This run uses the IHP SG13G2 PDK with a modified .lib file. The gates' delay, capacitance and power values were changed, so the results differ from those of the original IHP SG13G2. The other PDK files (.lef, .gds, wire RC) are unchanged.

**src/rtl/mem_arb_pkg.sv**
```systemverilog
// Shared types and constants for the unified memory port arbiter.
// The MEM_TIMEOUT_EN build option is consumed by mem_port_arbiter.
package mem_arb_pkg;

  typedef enum logic [2:0] {
    IDLE,
    BUSY_I,
    BUSY_D,
    RESP_I,
    RESP_D
  } arb_state_e;

  localparam logic [1:0] BE_WORD = 2'b11;
  localparam logic [1:0] BE_LO   = 2'b01;
  localparam logic [1:0] BE_HI   = 2'b10;

  localparam int unsigned TIMEOUT_CYC_DEF = 64;

  function automatic logic [1:0] lane_be(input logic is_byte, input logic addr0);
    if (!is_byte) begin
      return BE_WORD;
    end
    return addr0 ? BE_HI : BE_LO;
  endfunction

endpackage

```
**src/rtl/byte_lane_unit.sv**
```systemverilog
// Combinational byte-lane steering for the 16-bit, two-lane data port:
// store enables/replication and load lane selection with sign/zero extension.
module byte_lane_unit
  import mem_arb_pkg::*;
(
  input  logic        addr0,
  input  logic        dm_byte,
  input  logic        dm_sext,
  input  logic [15:0] wdata,
  input  logic [15:0] rdata,
  output logic [1:0]  mem_be,
  output logic [15:0] mem_wdata,
  output logic [15:0] load_data
);

  logic [7:0] lane;

  always_comb begin
    mem_be    = lane_be(dm_byte, addr0);
    // Byte stores drive both lanes; the enables pick the one that lands.
    mem_wdata = dm_byte ? {wdata[7:0], wdata[7:0]} : wdata;
    lane      = addr0 ? rdata[15:8] : rdata[7:0];
    load_data = dm_byte ? {{8{dm_sext & lane[7]}}, lane} : rdata;
  end

endmodule

```
**src/rtl/mem_port_arbiter.sv**
```systemverilog
// Arbitrates the single-ported unified memory between fetch (IF) and data (MEM).
// Define MEM_TIMEOUT_EN to abort accesses that see no mem_ready for TIMEOUT_CYC cycles.
module mem_port_arbiter
  import mem_arb_pkg::*;
#(
  parameter int unsigned AW          = 16,
  parameter int unsigned DW          = 16,
  parameter int unsigned TIMEOUT_CYC = TIMEOUT_CYC_DEF
) (
  input  logic          clk,
  input  logic          rst_n,
  input  logic          if_req,
  input  logic [AW-1:0] if_addr,
  output logic [DW-1:0] if_rdata,
  output logic          if_ack,
  input  logic          dm_req,
  input  logic          dm_we,
  input  logic          dm_byte,
  input  logic          dm_sext,
  input  logic [AW-1:0] dm_addr,
  input  logic [DW-1:0] dm_wdata,
  output logic [DW-1:0] dm_rdata,
  output logic          dm_ack,
  output logic          mem_req,
  output logic          mem_we,
  output logic [AW-2:0] mem_addr,
  output logic [1:0]    mem_be,
  output logic [DW-1:0] mem_wdata,
  input  logic [DW-1:0] mem_rdata,
  input  logic          mem_ready,
  output logic          stall_if,
  output logic          stall_mem,
  output logic          timeout_err
);

  arb_state_e    state_q, state_d;
  logic          mem_req_q, mem_req_d;
  logic          mem_we_q, mem_we_d;
  logic [AW-2:0] mem_addr_q, mem_addr_d;
  logic [1:0]    mem_be_q, mem_be_d;
  logic [DW-1:0] mem_wdata_q, mem_wdata_d;
  logic          if_ack_q, if_ack_d;
  logic          dm_ack_q, dm_ack_d;
  logic [DW-1:0] if_rdata_q, if_rdata_d;
  logic [DW-1:0] dm_rdata_q, dm_rdata_d;
  logic          byte_q, byte_d;
  logic          sext_q, sext_d;
  logic          a0_q, a0_d;

  logic          in_idle, busy, tmo_hit;
  logic          lane_a0, lane_byte, lane_sext;
  logic [1:0]    lane_be_w;
  logic [DW-1:0] lane_wdata, lane_load;

  assign in_idle = (state_q == IDLE);
  assign busy    = (state_q == BUSY_I) || (state_q == BUSY_D);

  // Store steering uses the live request in IDLE; load extension uses the latched one.
  assign lane_a0   = in_idle ? dm_addr[0] : a0_q;
  assign lane_byte = in_idle ? dm_byte    : byte_q;
  assign lane_sext = in_idle ? dm_sext    : sext_q;

  byte_lane_unit u_lanes (
    .addr0     (lane_a0),
    .dm_byte   (lane_byte),
    .dm_sext   (lane_sext),
    .wdata     (dm_wdata),
    .rdata     (mem_rdata),
    .mem_be    (lane_be_w),
    .mem_wdata (lane_wdata),
    .load_data (lane_load)
  );

  always_comb begin
    state_d     = state_q;
    mem_req_d   = mem_req_q;
    mem_we_d    = mem_we_q;
    mem_addr_d  = mem_addr_q;
    mem_be_d    = mem_be_q;
    mem_wdata_d = mem_wdata_q;
    if_ack_d    = 1'b0;
    dm_ack_d    = 1'b0;
    if_rdata_d  = if_rdata_q;
    dm_rdata_d  = dm_rdata_q;
    byte_d      = byte_q;
    sext_d      = sext_q;
    a0_d        = a0_q;

    unique case (state_q)
      IDLE: begin
        // Data wins: its instruction is older than the one being fetched.
        if (dm_req) begin
          state_d     = BUSY_D;
          mem_req_d   = 1'b1;
          mem_we_d    = dm_we;
          mem_addr_d  = dm_addr[AW-1:1];
          mem_be_d    = lane_be_w;
          mem_wdata_d = dm_we ? lane_wdata : '0;
          byte_d      = dm_byte;
          sext_d      = dm_sext;
          a0_d        = dm_addr[0];
        end else if (if_req) begin
          state_d     = BUSY_I;
          mem_req_d   = 1'b1;
          mem_we_d    = 1'b0;
          mem_addr_d  = if_addr[AW-1:1];
          mem_be_d    = BE_WORD;
          mem_wdata_d = '0;
        end
      end
      BUSY_I: begin
        if (mem_ready || tmo_hit) begin
          state_d    = RESP_I;
          mem_req_d  = 1'b0;
          mem_we_d   = 1'b0;
          if_ack_d   = 1'b1;
          if_rdata_d = tmo_hit ? '0 : mem_rdata;
        end
      end
      BUSY_D: begin
        if (mem_ready || tmo_hit) begin
          state_d    = RESP_D;
          mem_req_d  = 1'b0;
          mem_we_d   = 1'b0;
          dm_ack_d   = 1'b1;
          dm_rdata_d = (tmo_hit || mem_we_q) ? '0 : lane_load;
        end
      end
      RESP_I, RESP_D: begin
        state_d = IDLE;
      end
      default: begin
        state_d   = IDLE;
        mem_req_d = 1'b0;
      end
    endcase
  end

  always_ff @(posedge clk or negedge rst_n) begin
    if (!rst_n) begin
      state_q     <= IDLE;
      mem_req_q   <= 1'b0;
      mem_we_q    <= 1'b0;
      mem_addr_q  <= '0;
      mem_be_q    <= '0;
      mem_wdata_q <= '0;
      if_ack_q    <= 1'b0;
      dm_ack_q    <= 1'b0;
      if_rdata_q  <= '0;
      dm_rdata_q  <= '0;
      byte_q      <= 1'b0;
      sext_q      <= 1'b0;
      a0_q        <= 1'b0;
    end else begin
      state_q     <= state_d;
      mem_req_q   <= mem_req_d;
      mem_we_q    <= mem_we_d;
      mem_addr_q  <= mem_addr_d;
      mem_be_q    <= mem_be_d;
      mem_wdata_q <= mem_wdata_d;
      if_ack_q    <= if_ack_d;
      dm_ack_q    <= dm_ack_d;
      if_rdata_q  <= if_rdata_d;
      dm_rdata_q  <= dm_rdata_d;
      byte_q      <= byte_d;
      sext_q      <= sext_d;
      a0_q        <= a0_d;
    end
  end

`ifdef MEM_TIMEOUT_EN
  localparam int unsigned CntW = $clog2(TIMEOUT_CYC + 1);

  logic [CntW-1:0] tmo_cnt_q, tmo_cnt_d;
  logic            timeout_err_q, timeout_err_d;

  // Counter sits at zero outside BUSY, so every access starts counting from zero.
  always_comb begin
    tmo_cnt_d     = '0;
    if (busy) begin
      tmo_cnt_d = tmo_cnt_q + 1'b1;
    end
    timeout_err_d = timeout_err_q | tmo_hit;
  end

  assign tmo_hit = busy && !mem_ready && (tmo_cnt_q == CntW'(TIMEOUT_CYC - 1));

  always_ff @(posedge clk or negedge rst_n) begin
    if (!rst_n) begin
      tmo_cnt_q     <= '0;
      timeout_err_q <= 1'b0;
    end else begin
      tmo_cnt_q     <= tmo_cnt_d;
      timeout_err_q <= timeout_err_d;
    end
  end

  assign timeout_err = timeout_err_q;
`else
  logic unused_tmo;
  assign unused_tmo  = ^{TIMEOUT_CYC, busy};
  assign tmo_hit     = 1'b0;
  assign timeout_err = 1'b0;
`endif

  // Fetches are halfword aligned; the low address bit carries no information.
  logic unused_if_a0;
  assign unused_if_a0 = if_addr[0];

  assign mem_req   = mem_req_q;
  assign mem_we    = mem_we_q;
  assign mem_addr  = mem_addr_q;
  assign mem_be    = mem_be_q;
  assign mem_wdata = mem_wdata_q;
  assign if_ack    = if_ack_q;
  assign dm_ack    = dm_ack_q;
  assign if_rdata  = if_rdata_q;
  assign dm_rdata  = dm_rdata_q;
  assign stall_if  = if_req & ~if_ack_q;
  assign stall_mem = dm_req & ~dm_ack_q;

endmodule

```
**config.mk**
```make
export PLATFORM = ihp-sg13g2
export DESIGN_NAME = mem_port_arbiter
export DESIGN_NICKNAME = d
export VERILOG_FILES = /design/src/rtl/mem_arb_pkg.sv /design/src/rtl/byte_lane_unit.sv /design/src/rtl/mem_port_arbiter.sv
export SDC_FILE = /design/constraint.sdc
export NUM_CORES = 1
export LEC_CHECK = 0
export BUFFER_PORTS_ARGS = -buffer_cell sg13g2_buf_2
export CORE_ASPECT_RATIO = 2
export CORE_MARGIN = 18
export CORE_UTILIZATION = 45
export CTS_BUF_LIST = sg13g2_buf_8
export CTS_CLUSTER_DIAMETER = 60
export DETAILED_ROUTE_END_ITERATION = 12
export LIB_FILES = /design/modified/sg13g2_stdcell_typ_1p20V_25C.lib
export PLACE_DENSITY_LB_ADDON = 0.12
export SETUP_SLACK_MARGIN = 0.1
export SYNTH_ARGS = -nofsm -noshare
export SYNTH_HDL_FRONTEND = slang
export SYNTH_HIERARCHICAL = 1
export SYNTH_SLANG_ARGS = --single-unit
```
**constraint.sdc**
```tcl
create_clock -name clk -period 4.8 [get_ports clk]
set_clock_uncertainty 0.15 [all_clocks]
set_input_delay 0.24 -clock clk [delete_from_list [all_inputs] [get_ports clk]]
set_output_delay 0.24 -clock clk [all_outputs]
set_load 0.05 [all_outputs]
```
**ihp-sg13g2_excerpts/config.mk**
```make
# Excerpt of ihp-sg13g2/config.mk
# The design's config.mk overrides what is set with ?=.
export DONT_USE_CELLS += \
sg13g2_lgcp_1 \
sg13g2_sighold \
sg13g2_slgcp_1 \
sg13g2_dfrbp_2
export MIN_ROUTING_LAYER    ?= Metal2
export MAX_ROUTING_LAYER    ?= Metal5
```
**ihp-sg13g2_excerpts/tech.lef**
```lef
# Excerpt of ihp-sg13g2/lef/sg13g2_tech.lef
LAYER Metal1
  TYPE ROUTING ;
  DIRECTION HORIZONTAL ;
  PITCH 0.42 ;
  WIDTH 0.16 ;
END Metal1
LAYER Metal2
  TYPE ROUTING ;
  DIRECTION VERTICAL ;
  PITCH 0.48 ;
  WIDTH 0.20 ;
END Metal2
LAYER Metal3
  TYPE ROUTING ;
  DIRECTION HORIZONTAL ;
  PITCH 0.42 ;
  WIDTH 0.20 ;
END Metal3
LAYER Metal4
  TYPE ROUTING ;
  DIRECTION VERTICAL ;
  PITCH 0.48 ;
  WIDTH 0.20 ;
END Metal4
LAYER Metal5
  TYPE ROUTING ;
  DIRECTION HORIZONTAL ;
  PITCH 0.42 ;
  WIDTH 0.20 ;
END Metal5
# Excerpt of ihp-sg13g2/lef/sg13g2_stdcell.lef
SITE CoreSite
  CLASS CORE ;
  SIZE 0.48 BY 3.78 ;
END CoreSite
```
**ihp-sg13g2_excerpts/setRC.tcl**
```tcl
# Excerpt of ihp-sg13g2/setRC.tcl
# Resistance in kohm and capacitance in pF, per um of wire. Final timing uses extracted values instead.
set_layer_rc -layer Metal2 -resistance 2.53519E-03 -capacitance 1.69121E-04
set_layer_rc -layer Metal3 -resistance 1.54329E-03 -capacitance 1.82832E-04
set_layer_rc -layer Metal4 -resistance 6.31424E-04 -capacitance 1.66454E-04
set_layer_rc -layer Metal5 -resistance 6.84051E-04 -capacitance 8.57431E-05
set_wire_rc -signal -resistance 2.07259E-03 -capacitance 1.73072E-04
set_wire_rc -clock -resistance 2.48603E-03 -capacitance 1.44812E-04
```
**ihp-sg13g2_excerpts/modified/cells.lib**
```liberty
/* modified .lib (not the original values) */
/* Excerpt of the modified library that the flow read. Cells: for some kinds of gate, the type with
   the most instances after synthesis of run 1. It also covers part of the worst setup path after
   synthesis of run 1. Delay tables are given for some arcs of that path, cut to the rows and
   columns near its slews and loads. Where several tables fit an arc's edges, the slowest sets its
   delay; tables that set no delay on this path are left out. Further tables are examples, with
   their first few index points only. Everything else is left out. */
/* /design/modified/sg13g2_stdcell_typ_1p20V_25C.lib (modified) */
library (sg13g2_stdcell_typ_1p20V_25C) {
  delay_model : table_lookup;
  capacitive_load_unit (1,pf);
  leakage_power_unit : "1pW";
  time_unit : "1ns";
  voltage_unit : "1V";
  input_threshold_pct_fall : 50;
  input_threshold_pct_rise : 50;
  nom_voltage : 1.2;
  output_threshold_pct_fall : 50;
  output_threshold_pct_rise : 50;
  slew_lower_threshold_pct_fall : 20;
  slew_lower_threshold_pct_rise : 20;
  slew_upper_threshold_pct_fall : 80;
  slew_upper_threshold_pct_rise : 80;
  power_lut_template (POWER_7x7ds1) {
    variable_1 : input_transition_time;
    variable_2 : total_output_net_capacitance;
  }
  lu_table_template (TIMING_DELAY_7x7ds1) {
    variable_1 : input_net_transition;
    variable_2 : total_output_net_capacitance;
  }
  power_lut_template (passive_POWER_7x1ds1) {
    variable_1 : input_transition_time;
  }
  cell (sg13g2_a21oi_1) {
    area : 9.072;
    cell_leakage_power : 259.863;
    pin (Y) {
      direction : "output";
      function : "!((A1*A2)+B1)";
      timing () {
        related_pin : "A1";
        timing_sense : negative_unate;
        timing_type : combinational;
        cell_rise (TIMING_DELAY_7x7ds1) {
          index_1 ("0.0186, 0.0966, 0.174");
          index_2 ("0.001, 0.0234, 0.039");
          values ( \
            "0.0759945, 0.289499, 0.435352", \
            "0.117689, 0.342082, 0.488623", \
            "0.140513, 0.386292, 0.534697" \
          );
        }
      }
    }
    pin (A1) {
      direction : "input";
      capacitance : 0.00319476;
      rise_capacitance : 0.00316508;
      fall_capacitance : 0.00322444;
    }
    pin (A2) {
      direction : "input";
      capacitance : 0.00323246;
      rise_capacitance : 0.00328157;
      fall_capacitance : 0.00318335;
    }
    pin (B1) {
      direction : "input";
      capacitance : 0.00305099;
      rise_capacitance : 0.00312573;
      fall_capacitance : 0.00297626;
    }
  }
  cell (sg13g2_buf_1) {
    area : 7.2576;
    cell_leakage_power : 205.19;
    pin (X) {
      direction : "output";
      function : "A";
    }
    pin (A) {
      direction : "input";
      capacitance : 0.0026708;
      rise_capacitance : 0.00270542;
      fall_capacitance : 0.00263618;
    }
  }
  cell (sg13g2_buf_8) {
    area : 23.5872;
    pin (X) {
      direction : "output";
      function : "A";
      timing () {
        related_pin : "A";
        timing_sense : positive_unate;
        timing_type : combinational;
        cell_fall (TIMING_DELAY_7x7ds1) {
          index_1 ("0.0186, 0.0966");
          index_2 ("0.001, 0.1872");
          values ( \
            "0.110321, 0.225022", \
            "0.175346, 0.292164" \
          );
        }
      }
    }
    pin (A) {
      direction : "input";
      capacitance : 0.0101076;
      rise_capacitance : 0.0102764;
      fall_capacitance : 0.00993881;
    }
  }
  cell (sg13g2_dfrbpq_1) {
    area : 48.9888;
    cell_leakage_power : 939.349;
    pin (Q) {
      direction : "output";
      function : "IQ";
      timing () {
        related_pin : "CLK";
        timing_sense : non_unate;
        timing_type : rising_edge;
        cell_fall (TIMING_DELAY_7x7ds1) {
          index_1 ("0.0186, 0.0966, 0.174");
          index_2 ("0.001, 0.0234");
          values ( \
            "0.149656, 0.202844", \
            "0.186137, 0.239447", \
            "0.210662, 0.263944" \
          );
        }
      }
    }
    pin (CLK) {
      direction : "input";
      capacitance : 0.00360058;
      rise_capacitance : 0.00386016;
      fall_capacitance : 0.00329775;
      internal_power () {
        rise_power (passive_POWER_7x1ds1) {
          index_1 ("0.0186, 0.0966, 0.174");
          values ( \
            "0.0144713, 0.0139653, 0.0139998" \
          );
        }
      }
    }
    pin (D) {
      direction : "input";
      capacitance : 0.00184551;
      rise_capacitance : 0.00183239;
      fall_capacitance : 0.00185864;
    }
    pin (RESET_B) {
      direction : "input";
      capacitance : 0.00661266;
      rise_capacitance : 0.00662557;
      fall_capacitance : 0.00660189;
    }
    ff (IQ,IQN) {
      clear : "RESET_B'";
      clocked_on : "CLK";
      next_state : "D";
    }
  }
  cell (sg13g2_inv_1) {
    area : 5.4432;
    cell_leakage_power : 112.146;
    pin (Y) {
      direction : "output";
      function : "!(A)";
      timing () {
        related_pin : "A";
        timing_sense : negative_unate;
        timing_type : combinational;
        cell_rise (TIMING_DELAY_7x7ds1) {
          index_1 ("0.0186, 0.0966, 0.174");
          index_2 ("0.001, 0.0234, 0.039");
          values ( \
            "0.0376334, 0.155361, 0.234491", \
            "0.0728951, 0.233104, 0.315386", \
            "0.0905105, 0.294685, 0.386564" \
          );
        }
      }
    }
    pin (A) {
      direction : "input";
      capacitance : 0.0026954;
      rise_capacitance : 0.00274405;
      fall_capacitance : 0.00264677;
    }
  }
  cell (sg13g2_mux2_1) {
    area : 18.144;
    cell_leakage_power : 556.726;
    pin (X) {
      direction : "output";
      function : "(!S*A0)+(S*A1)";
      timing () {
        related_pin : "S";
        timing_sense : negative_unate;
        timing_type : combinational;
        when : "(A0 * !A1)";
        cell_rise (TIMING_DELAY_7x7ds1) {
          index_1 ("0.0186, 0.0966");
          index_2 ("0.0234, 0.039, 0.0648");
          values ( \
            "0.214373, 0.265045, 0.348188", \
            "0.253122, 0.303811, 0.387063" \
          );
        }
      }
      internal_power () {
        related_pin : "S";
        rise_power (POWER_7x7ds1) {
          index_1 ("0.0186, 0.0966");
          index_2 ("0.001, 0.0234, 0.039");
          values ( \
            "0.0112552, 0.0117271, 0.0117612", \
            "0.0111419, 0.0115899, 0.0116624" \
          );
        }
      }
    }
    pin (A0) {
      direction : "input";
      capacitance : 0.00289177;
      rise_capacitance : 0.00293593;
      fall_capacitance : 0.0028476;
    }
    pin (A1) {
      direction : "input";
      capacitance : 0.00299999;
      rise_capacitance : 0.00304398;
      fall_capacitance : 0.00295601;
    }
    pin (S) {
      direction : "input";
      capacitance : 0.00525232;
      rise_capacitance : 0.00530045;
      fall_capacitance : 0.00520419;
    }
  }
  cell (sg13g2_nand2_1) {
    area : 7.2576;
    cell_leakage_power : 134.055;
    pin (Y) {
      direction : "output";
      function : "!(A*B)";
    }
    pin (A) {
      direction : "input";
      capacitance : 0.00343426;
      rise_capacitance : 0.00348389;
      fall_capacitance : 0.00338462;
    }
    pin (B) {
      direction : "input";
      capacitance : 0.00354396;
      rise_capacitance : 0.00368428;
      fall_capacitance : 0.00340364;
    }
  }
  cell (sg13g2_nand4_1) {
    area : 10.8864;
    pin (Y) {
      direction : "output";
      function : "!(A*B*C*D)";
      timing () {
        related_pin : "A";
        timing_sense : negative_unate;
        timing_type : combinational;
        cell_fall (TIMING_DELAY_7x7ds1) {
          index_1 ("0.0186, 0.0966");
          index_2 ("0.001, 0.0234");
          values ( \
            "0.0634278, 0.262193", \
            "0.092445, 0.299146" \
          );
        }
      }
    }
    pin (A) {
      direction : "input";
      capacitance : 0.00341653;
      rise_capacitance : 0.00345394;
      fall_capacitance : 0.0033791;
    }
    pin (B) {
      direction : "input";
      capacitance : 0.0035823;
      rise_capacitance : 0.00369731;
      fall_capacitance : 0.00346729;
    }
    pin (C) {
      direction : "input";
      capacitance : 0.00360459;
      rise_capacitance : 0.00373472;
      fall_capacitance : 0.00347447;
    }
    pin (D) {
      direction : "input";
      capacitance : 0.00356921;
      rise_capacitance : 0.00371431;
      fall_capacitance : 0.00342413;
    }
  }
  cell (sg13g2_nor2b_1) {
    area : 9.072;
    cell_leakage_power : 283.962;
    pin (Y) {
      direction : "output";
      function : "!(A+!B_N)";
      timing () {
        related_pin : "B_N";
        timing_sense : positive_unate;
        timing_type : combinational;
        cell_rise (TIMING_DELAY_7x7ds1) {
          index_1 ("0.0186, 0.0966");
          index_2 ("0.001, 0.0234");
          values ( \
            "0.105679, 0.298703", \
            "0.154981, 0.348368" \
          );
        }
      }
    }
    pin (A) {
      direction : "input";
      capacitance : 0.00283578;
      rise_capacitance : 0.00290746;
      fall_capacitance : 0.00276409;
    }
    pin (B_N) {
      direction : "input";
      capacitance : 0.00219795;
      rise_capacitance : 0.00222725;
      fall_capacitance : 0.00216867;
    }
  }
  cell (sg13g2_o21ai_1) {
    area : 9.072;
    cell_leakage_power : 338.129;
    pin (Y) {
      direction : "output";
      function : "!((A1+A2)*B1)";
      timing () {
        related_pin : "B1";
        timing_sense : negative_unate;
        timing_type : combinational;
        when : "(!A1 * A2)";
        cell_rise (TIMING_DELAY_7x7ds1) {
          index_1 ("0.0186, 0.0966");
          index_2 ("0.001, 0.0234");
          values ( \
            "0.0262113, 0.103863", \
            "0.049992, 0.147256" \
          );
        }
      }
      internal_power () {
        related_pin : "B1";
        rise_power (POWER_7x7ds1) {
          index_1 ("0.0186, 0.0966, 0.174");
          index_2 ("0.001, 0.0234");
          values ( \
            "0.00189875, 0.00247455", \
            "0.0017268, 0.00220992", \
            "0.00189305, 0.00204774" \
          );
        }
      }
    }
    pin (A1) {
      direction : "input";
      capacitance : 0.00333783;
      rise_capacitance : 0.00342954;
      fall_capacitance : 0.00324613;
    }
    pin (A2) {
      direction : "input";
      capacitance : 0.00330719;
      rise_capacitance : 0.00349226;
      fall_capacitance : 0.00312212;
    }
    pin (B1) {
      direction : "input";
      capacitance : 0.00317753;
      rise_capacitance : 0.00326662;
      fall_capacitance : 0.00308844;
    }
  }
  cell (sg13g2_or2_1) {
    area : 9.072;
    cell_leakage_power : 191.875;
    pin (X) {
      direction : "output";
      function : "(A+B)";
    }
    pin (A) {
      direction : "input";
      capacitance : 0.00298719;
      rise_capacitance : 0.00297575;
      fall_capacitance : 0.00299861;
    }
    pin (B) {
      direction : "input";
      capacitance : 0.00277952;
      rise_capacitance : 0.00284224;
      fall_capacitance : 0.00271678;
    }
  }
  cell (sg13g2_or3_1) {
    area : 12.7008;
    pin (X) {
      direction : "output";
      function : "(A+B+C)";
      timing () {
        related_pin : "B";
        timing_sense : positive_unate;
        timing_type : combinational;
        cell_fall (TIMING_DELAY_7x7ds1) {
          index_1 ("0.0186, 0.0966, 0.174");
          index_2 ("0.001, 0.0234");
          values ( \
            "0.147323, 0.233558", \
            "0.179713, 0.266256", \
            "0.203744, 0.292107" \
          );
        }
      }
    }
    pin (A) {
      direction : "input";
      capacitance : 0.00313902;
      rise_capacitance : 0.00315182;
      fall_capacitance : 0.00312623;
    }
    pin (B) {
      direction : "input";
      capacitance : 0.00305843;
      rise_capacitance : 0.0031029;
      fall_capacitance : 0.00301396;
    }
    pin (C) {
      direction : "input";
      capacitance : 0.00290773;
      rise_capacitance : 0.00302426;
      fall_capacitance : 0.0027912;
    }
  }
  cell (sg13g2_tielo) {
    area : 7.2576;
    cell_leakage_power : 101.812;
    pin (L_LO) {
      direction : "output";
      function : "0";
    }
  }
}
```
The following results are with the modified .lib, not the original.
Use of the excerpt's cells after synthesis of run 1
cells by type
  cell type         number  area of all instances (µm²)
  dfrbpq_1          75      3674.2
  mux2_1            70      1270.1
  o21ai_1           52      471.7
  inv_1             34      185.1
  nor2b_1           18      163.3
  nand2_1           12      87.1
  buf_1             11      79.8
  buf_8             6       141.5
  a21oi_1           3       27.2
  or2_1             3       27.2
  nand4_1           2       21.8
  or3_1             1       12.7
  tielo             1       7.3
  other types (15)  34      509.8
  total             322     6678.7

Slew, load and delay along the worst setup path after synthesis of run 1
OpenSTA, ideal clock, no wires.

start of the path
  path type = reg2reg
  launch clock arrival = 0.0000 ns

arcs
  cell type  arc       edges         slew at the input (ns)  output load (pF)  arc delay (ns)  arrival at the output (ns)
  dfrbpq_1   CLK to Q  rise to fall  0.0000                  0.0099            0.1622          0.1622
  buf_8      A to X    fall to fall  0.0389                  0.0354            0.1486          0.3107
  or3_1      B to X    fall to fall  0.0514                  0.0072            0.1848          0.4955
  buf_4      A to X    fall to fall  0.0542                  0.0381            0.1845          0.6800
  mux2_1     S to X    fall to rise  0.0775                  0.0272            0.2560          0.9361
  buf_16     A to X    rise to rise  0.1417                  0.0637            0.2111          1.1472
  buf_16     A to X    rise to rise  0.0614                  0.0362            0.1464          1.2936
  nand4_1    A to Y    rise to fall  0.0436                  0.0031            0.0915          1.3851
  o21ai_1    B1 to Y   fall to rise  0.0886                  0.0022            0.0528          1.4379
  nor2b_1    B_N to Y  rise to rise  0.0689                  0.0030            0.1551          1.5930
  mux2_1     A1 to X   rise to rise  0.1139                  0.0018            0.1330          1.7260

at the end point
  arrival = 1.7260 ns
  data required time = 4.5325 ns
  path slack = 2.8065 ns

The following results are with the modified .lib, not the original.
==> flow_summary_export.csv, run 1 <==
group,metric,value,unit
worst_hold_path,hp-start,"dm_addr[7]",
synth,synth-seq-cells,75,
synth,avgSynthCellArea,20.7,um^2
floorplanning,tap_cells,0,
placement,place_hpwl,12200,um
floorplanning,io_pins,144,
timing,finalSetupTns,0,ps
global_route,antenna_found_initial,0,
clock_network,clockBufferDepth,2,
finish,insertedDiodeCount,0,
worst_setup_path,critical_path_class,"primary input to register",
synth,syn_nets,394,
clock_network,cts_tree,"done",
worst_setup_path,cp_top_family,"buffers and inverters",
power,power,3.85,mW
timing,hold_ws,40.2,ps
routing,route.metal3.wl,6480,um
routing,first_iter_violations,144,
worst_setup_path,slowest_delay,650,ps
synth,ys_types,28,
floorplanning,die_y,208,um
worst_setup_path,critPathArrivalTime,2630,ps
routing,metal2Wirelength,9210,um
timing,rsz0062_at_grt,"no",
placement,place_area,0.00780,mm^2
global_route,overflow,0,
floorplanning,rows,45,
global_route,grt_max_degree,17,
synth,synth.area.top_cells,"dfrbpq_1, mux2_1, o21ai_1",
finish,synthToLayoutAreaGrowth,38.1,%
clock_network,cts_buffers,17,
synth,yosys.area.top_type,"dfrbpq_1",
clock_network,post-cts-setup-buffer-count,0,
timing,post-route-min-period,2430,ps
clock_network,cts.sinks,75,
timing,finalCritPeriodShare,50.6,%
placement,gp_congestion,0.575,
worst_setup_path,critPathLaunch,"dm_byte",
timing,setup_ws,2370,ps
placement,dp.cells,470,
worst_setup_path,required,5000,ps
worst_setup_path,critical_path_buf_inv_count,4,
synth,synth_top_area_share,55.0,%
routing,drtPass1Iterations,4,
run_status,failed_checks,"fanout limit",
power,vdd_drop_max,3780,uV
floorplanning,die_width,122,um
synth,ys.flop_type,"dfrbpq_1",
routing,top_layer_used,"Metal4",
finish,drive_gt1_share,30.9,%
finish,post-route-util,63.4,%
timing,worst_pin_slew,485,ps
synth,synth_warnings,4,
run_status,outcome,"complete, but fails checks",
floorplanning,die_area,0.0254,mm^2
floorplanning,core_area,0.0145,mm^2
floorplanning,start_util,46.0,%
worst_setup_path,crit_chain,"dlygate4sd3_1 -> buf_2 -> mux2_1 -> nand2_2 -> buf_1 -> buf_1 -> nand2_1 -> o21ai_1 -> nor2b_1 -> mux2_1",
routing,routedWlPerCell,29.0,um
power,powerDensity,417,mW/mm^2
global_route,grt_pass1_wl,24000,um
finish,nFillCells,743,
routing,antenna_left,0,
global_route,grt_use_total,8.82,%
flow_run,max_cap_violations,0,
worst_setup_path,critPathMaxFanout,8,
finish,fin_nets,622,
placement,place_ws,2420,ps
timing,report.final.hold_viol_count,0,
timing,relSlewSlack,80.7,%
timing,drv_fanout,1,
worst_setup_path,r2r_start,"state_q[0]",
synth,post_synth_inst_count,322,
timing,finalSetupViolCount,0,
worst_setup_path,cp-start-kind,"primary input",
finish,final_cells,553,
worst_setup_path,worstSetupEndpointType,"register",
clock_network,root_buffer,"buf_8",
clock_network,htree_num_levels,4,
power,p_leak,740,nW
synth,ys_seq_area_share,55.0,%
routing,num_vias,3023,
finish,final_area,0.00922,mm^2
worst_setup_path,crit_path_top_delay_cell,"dlygate4sd3_1",
placement,portBuffers,141,
synth,synth.most_common_cell,"dfrbpq_1",
timing,timing.fmax,412,MHz
global_route,grt_pass1_vias,3301,
routing,drc_errors,0,
clock_network,path_clk_slew,60,ps
synth,netlist_area,0.00668,mm^2
routing,wl_metal4,340,um
worst_hold_path,min_path_type,"primary input to register",
routing,routed_wirelength,16000,um
synth,synth_top_cells_by_count,"dfrbpq_1, mux2_1, o21ai_1",
routing,via_per_inst,5.47,
clock_network,clock_latency,460,ps
timing,finalMaxSlewViolations,0,
routing by layer:
metal / GRT usage [%] / vias up
Metal4: 0 / 0
Metal5: 0 / -
Metal1: - / 1601
Metal3: 12.8 / 33
Metal2: 23.4 / 1389
flip-flops by register name, indices dropped and copies added (netlist names), 2 cells and up:
register / count
if_rdata: 16
mem_addr: 15
state_q: 3
mem_wdata: 16
dm_rdata: 16
mem_be: 2
worst register-to-register path, stage by stage, from the launching register on:
cell and delay [ps]:
dfrbpq_1 230, or3_1 260, mux2_1 320, nand2_2 80, buf_1 280, buf_1 440, nand2_1 140, o21ai_1 60
nor2b_1 200, mux2_1 140
area by class of cell:
class                           instances  area (um^2)  share of cell area [%]
Clock inverter                          5         27.2                   0.295
Clock buffer                           17          401                    4.35
Tie cell                                1         7.26                  0.0787
Timing Repair Buffer                  236         2530                    27.4
Sequential cell                        75         3670                    39.8
Multi-Input combinational cell        185         2400                    26.0
Inverter                               34          185                    2.01
layout by cell type (no fill, tap or decap), drive strengths merged, types with 3 or more instances in the layout:
master	count
nor3	4
nor2b	18
dlygate4sd3	61
o21ai	52
buf	192
inv	39
dfrbpq	75
or2	3
mux2	77
nor2	5
a21oi	3
nand2	13
logic make-up (layout without fill, tap and decap cells):
| group | Yosys count | count (layout) | share of synthesized area (%) |
|---|---|---|---|
| AO/OA/AOI/OAI | 59 | 59 | 8.20 |
| buffers and inverters | 61 | 292 | 8.94 |
| flip-flops | 75 | 75 | 55.0 |
| multiplexers | 77 | 77 | 21.1 |
| other | 1 | 1 | 0.109 |
| AND/OR/NAND/NOR | 49 | 49 | 6.63 |
power breakdown:
part	switching (mW)	internal, mW
Combinational	0.826	0.679
Sequential	0.105	1.63
Clock	0.193	0.415
Total	1.12	2.72
worst paths after layout:
path / end / slack [ps] / cells past startpoint
worst max-delay path: dm_rdata[5] / 2370 / 10
worst min-delay path: mem_addr[6] / 40 / 3
worst max register to register: dm_rdata[5] / 2380 / 9
worst min register to register: mem_wdata[7] / 150 / 2
max in group asynchronous: byte_q / 2400 / 5
min in group asynchronous: mem_addr[13] / 640 / 2
timing repair:
action                    in CTS  in global routing
hold endpoints to repair      48                  0
hold buffers                  61                  0
gates resized for setup        0                  0
Power figures use the tool's default switching activity.
==> inputs of run 2 (changes only) <==
clock period = 2.3 ns   (was 4.8 ns; I/O delays follow)
The following results are with the modified .lib, not the original.
==> run 2 against run 1 <==
Net effect: the run still ends with fanout limit unresolved; highest routed layer unchanged; clock-buffer cell count stayed put; clock power is 110% higher; sequential share of layout area is 0.97 points lower; via count is 1.7% higher; routed wire length is 1.6% higher; core utilization is 1.6 points higher; register-to-register slack worse by 2100 ps; setup slack worse by 2100 ps.
==> flow_summary_export.csv, run 2 (synthesis gave the netlist of run 1 again) <==
group,metric,value,unit
run_status,outcome,"complete, but fails checks",
run_status,failed_checks,"fanout limit",
clock_network,path_clk_slew,60,ps
worst_setup_path,critPathArrivalTime,2250,ps
power,power,8.07,mW
flow_run,max_cap_violations,0,
global_route,antenna_found_initial,0,
floorplanning,die_y,208,um
timing,worst_pin_slew,518,ps
clock_network,cts.sinks,75,
timing,finalMaxSlewViolations,0,
global_route,grt_use_total,9.00,%
routing,via_per_inst,5.40,
placement,dp.cells,478,
timing,setup_ws,251,ps
floorplanning,io_pins,144,
routing,routed_wirelength,16300,um
worst_setup_path,critPathMaxFanout,8,
worst_setup_path,required,2500,ps
global_route,grt_pass1_vias,3290,
routing,route.metal3.wl,6500,um
timing,hold_ws,23.9,ps
timing,drv_fanout,1,
finish,final_cells,569,
timing,finalCritPeriodShare,89.1,%
clock_network,root_buffer,"buf_8",
worst_setup_path,critical_path_class,"primary input to register",
floorplanning,start_util,46.0,%
timing,rsz0062_at_grt,"no",
global_route,grt_pass1_wl,24400,um
routing,num_vias,3073,
routing,top_layer_used,"Metal4",
routing,metal2Wirelength,9690,um
finish,final_area,0.00945,mm^2
finish,insertedDiodeCount,0,
global_route,overflow,0,
placement,gp_congestion,0.554,
worst_hold_path,whs_path_depth,3,
global_route,grt_max_degree,17,
timing,finalSetupViolCount,0,
floorplanning,die_area,0.0254,mm^2
timing,finalSetupTns,0,ps
placement,place_area,0.00789,mm^2
timing,report.final.hold_viol_count,0,
worst_setup_path,worstRegToRegCells,8,
finish,synthToLayoutAreaGrowth,41.5,%
clock_network,cts_tree,"done",
clock_network,clockBufferDepth,2,
finish,layout_commonest_cell,"buf_2",
clock_network,cts_buffers,17,
routing,antenna_left,0,
worst_setup_path,rrSetupSlack,320,ps
floorplanning,tap_cells,0,
power,p_leak,738,nW
clock_network,htree_num_levels,4,
floorplanning,rows,45,
power,vdd_drop_max,7200,uV
routing,first_iter_violations,143,
routing,routedWlPerCell,28.6,um
finish,final_cell_mix,"buf_2, dfrbpq_1, mux2_1, dlygate4sd3_1, o21ai_1",
placement,portBuffers,141,
routing,drc_errors,0,
routing,drtPass1Iterations,4,
finish,fin_nets,638,
finish,drive_gt1_share,31.3,%
worst_hold_path,min_path_type,"primary input to register",
floorplanning,core_area,0.0145,mm^2
timing,relSlewSlack,79.3,%
finish,nFillCells,694,
floorplanning,die_width,122,um
timing,timing.fmax,488,MHz
clock_network,clock_latency,470,ps
finish,post-route-util,65.0,%
placement,place_hpwl,12400,um
timing,post-route-min-period,2050,ps
placement,place_ws,218,ps
worst_setup_path,worstSetupEndpointType,"register",
power,powerDensity,854,mW/mm^2
worst_setup_path,cp-start-kind,"primary input",
routing,wl_metal4,106,um
run 2: power breakdown:
part / internal (mW) / switching [mW] / total (mW)
registers: 3.40 / 0.226 / 3.63
logic: 1.43 / 1.74 / 3.17
clock network: 0.867 / 0.403 / 1.27
total: 5.70 / 2.37 / 8.07
run 2: layer usage:
metal   global-route usage [%]  vias up
Metal3                    12.5       23
Metal2                    24.7     1416
Metal1                       -     1634
Metal5                       0        -
Metal4                       0        0
run 2: worst paths after layout:
check	startpoint	endpoint
setup / recovery	dm_req	mem_addr[3]
hold / removal	dm_req	mem_wdata[8]
setup reg to reg	state_q[0]	dm_rdata[15]
hold reg to reg	mem_wdata[10]	mem_wdata[10]
max in group asynchronous	rst_n	mem_addr[2]
min in group asynchronous	rst_n	dm_rdata[9]
run 2: what timing repair did:
item	4_1_cts	5_1_grt
setup buffers	0	0
endpoints found under the setup margin	0	1
hold endpoints to repair	62	0
resized for setup	0	1
hold buffers	69	0
run 2: worst max-delay path, stage by stage:
cell	delay (ps)
buf_2	180
buf_2	330
buf_1	470
mux2_1	290
dlygate4sd3_1	700
mux2_1	160
run 2: area by class of cell:
class	instances	area, um^2	area share (%)
clock inverter	5	27.2	0.288
timing repair buffer	252	2760	29.2
clock buffer	17	401	4.24
multi-input combinational	185	2400	25.4
sequential	75	3670	38.9
inverter	34	185	1.96
tie	1	7.26	0.0768
==> inputs of run 3 (changes only) <==
==> constraint.sdc (replaced) <==
create_clock -name clk -period 2.3 [get_ports clk]
set_clock_uncertainty 0.15 [all_clocks]
set_input_delay 0.46 -clock clk [delete_from_list [all_inputs] [get_ports clk]]
set_output_delay 0.46 -clock clk [all_outputs]
set_load 0.05 [all_outputs]
The following results are with the modified .lib, not the original.
==> run 3 against run 2 <==
Net effect: the flow still finishes with violations (fanout limit); first-iteration DRC count shrank 7.7%; clock power is essentially flat; cell count shrank 12%; routed wire length shrank 6.8%; setup slack gained 60 ps; global-route usage shrank 0.71 points; sequential power is essentially flat; clock-buffer cell count is the same; critical path type is now primary input to primary output.
==> flow_summary_export.csv, run 3 (synthesis gave the netlist of run 1 again) <==
group,metric,value,unit
run_status,outcome,"complete, but fails checks",
run_status,failed_checks,"fanout limit",
clock_network,clock_latency,480,ps
timing,finalSetupTns,0,ps
worst_setup_path,crit_path_top_delay_cell,"buf_2",
power,powerDensity,953,mW/mm^2
finish,final_cells,501,
worst_setup_path,crit_chain,"buf_2 -> inv_1 -> nor2_1 -> buf_2",
placement,place_hpwl,12500,um
power,vdd_drop_max,7040,uV
placement,portBuffers,141,
timing,finalMaxSlewViolations,0,
routing,routedWlPerCell,30.3,um
worst_setup_path,rrSetupSlack,310,ps
global_route,antenna_found_initial,0,
worst_setup_path,crit_end,"stall_mem",
worst_setup_path,worstSetupEndpointType,"primary output",
routing,num_vias,2795,
timing,post-route-min-period,1990,ps
worst_setup_path,slowest_delay,310,ps
worst_setup_path,critPathLaunch,"dm_req",
worst_hold_path,min_path_type,"primary input to register",
clock_network,cts.sinks,75,
worst_setup_path,critPathMaxFanout,7,
global_route,grt_pass1_vias,2983,
routing,first_iter_violations,132,
placement,place_ws,234,ps
floorplanning,die_area,0.0254,mm^2
clock_network,htree_num_levels,4,
global_route,grt_max_degree,17,
worst_setup_path,worstRegToRegCells,6,
power,power,7.97,mW
timing,timing.fmax,503,MHz
timing,hold_ws,98.7,ps
finish,final_cell_mix,"buf_2, dfrbpq_1, mux2_1, o21ai_1, inv_1",
finish,multi_input_area,0.00240,mm^2
timing,relSlewSlack,79.0,%
routing,drtPass1Iterations,4,
placement,dp.cells,476,
worst_setup_path,cp_top_family,"buffers and inverters",
worst_setup_path,required,1690,ps
worst_setup_path,crit-reg2reg-capture,"mem_wdata[9]",
floorplanning,start_util,46.0,%
finish,nFillCells,801,
worst_setup_path,critical_path_class,"primary input to primary output",
clock_network,cts_buffers,17,
worst_setup_path,critPathArrivalTime,1380,ps
timing,finalSetupViolCount,0,
timing,report.final.hold_viol_count,0,
clock_network,path_clk_slew,60,ps
routing,via_per_inst,5.58,
timing,worst_pin_slew,527,ps
worst_setup_path,cp-start-kind,"primary input",
finish,fin_nets,570,
finish,layout_commonest_cell,"buf_2",
global_route,grt_pass1_wl,22200,um
clock_network,root_buffer,"buf_8",
flow_run,max_cap_violations,0,
timing,rsz0062_at_grt,"no",
clock_network,clockBufferDepth,2,
floorplanning,rows,45,
worst_setup_path,critPathMostFrequentCell,"buf_2",
placement,place_area,0.00790,mm^2
floorplanning,core_area,0.0145,mm^2
worst_setup_path,r2r_start,"state_q[0]",
finish,drive_gt1_share,37.1,%
floorplanning,die_width,122,um
finish,post-route-util,57.5,%
floorplanning,io_pins,144,
finish,insertedDiodeCount,0,
floorplanning,tap_cells,0,
timing,finalCritPeriodShare,86.5,%
routing,drc_errors,0,
power,p_leak,801,nW
worst_setup_path,worst-path-stages,4,
finish,final_area,0.00836,mm^2
placement,gp_congestion,0.550,
global_route,overflow,0,
clock_network,cts_hold_buf,0,
routing,antenna_left,0,
routing,routed_wirelength,15200,um
worst_setup_path,critical_path_buf_inv_count,3,
clock_network,cts_tree,"done",
finish,synthToLayoutAreaGrowth,25.1,%
floorplanning,die_y,208,um
timing,setup_ws,311,ps
finish,regArea,0.00367,mm^2
global_route,grt_use_total,8.29,%
timing,drv_fanout,1,
==> run 3: routing by layer <==
metal | part of all wire (%) | track usage (%) | wire (um) | up-vias
Metal1 | - | - | - | 1497
Metal2 | 58 | 22.2 | 8780 | 1263
Metal3 | 41 | 11.8 | 6200 | 35
Metal4 | 1.4 | 0.216 | 207 | 0
Metal5 | 0 | 0 | 0 | -
==> run 3: layout make-up <==
class                   count  share of cell area, %
repair buffers            184                   19.9
tie cells                   1                 0.0868
inverters                  34                   2.21
clock buffers              17                   4.80
multi-input cells         185                   28.7
flip-flops and latches     75                   44.0
clock inverters             5                  0.326
==> run 3: how the worst min path moves through the flow <==
| stage | cells after the start | endpoint | start | slack, ps |
|---|---|---|---|---|
| final | 2 | if_rdata[14] | mem_rdata[14] | 100 |
| after detailed placement | 2 | mem_wdata[15] | mem_wdata[15] | 130 |
| after floorplan | 1 | a0_q | a0_q | 160 |
| after global placement | 2 | mem_wdata[7] | mem_wdata[7] | 130 |
| after global routing | 2 | if_rdata[12] | mem_rdata[12] | 40 |
| after CTS | 3 | mem_wdata[6] | dm_wdata[6] | 90 |
==> run 3: where the power goes <==
group | internal (mW) | switching [mW]
combinational | 1.35 | 1.72
clock | 0.868 | 0.410
sequential | 3.40 | 0.214
total | 5.62 | 2.34
==> run 3: repair_timing <==
action / in CTS / in global routing
setup buffers: 0 / 3
gates resized for setup: 0 / 1
setup endpoints to repair: 0 / 2
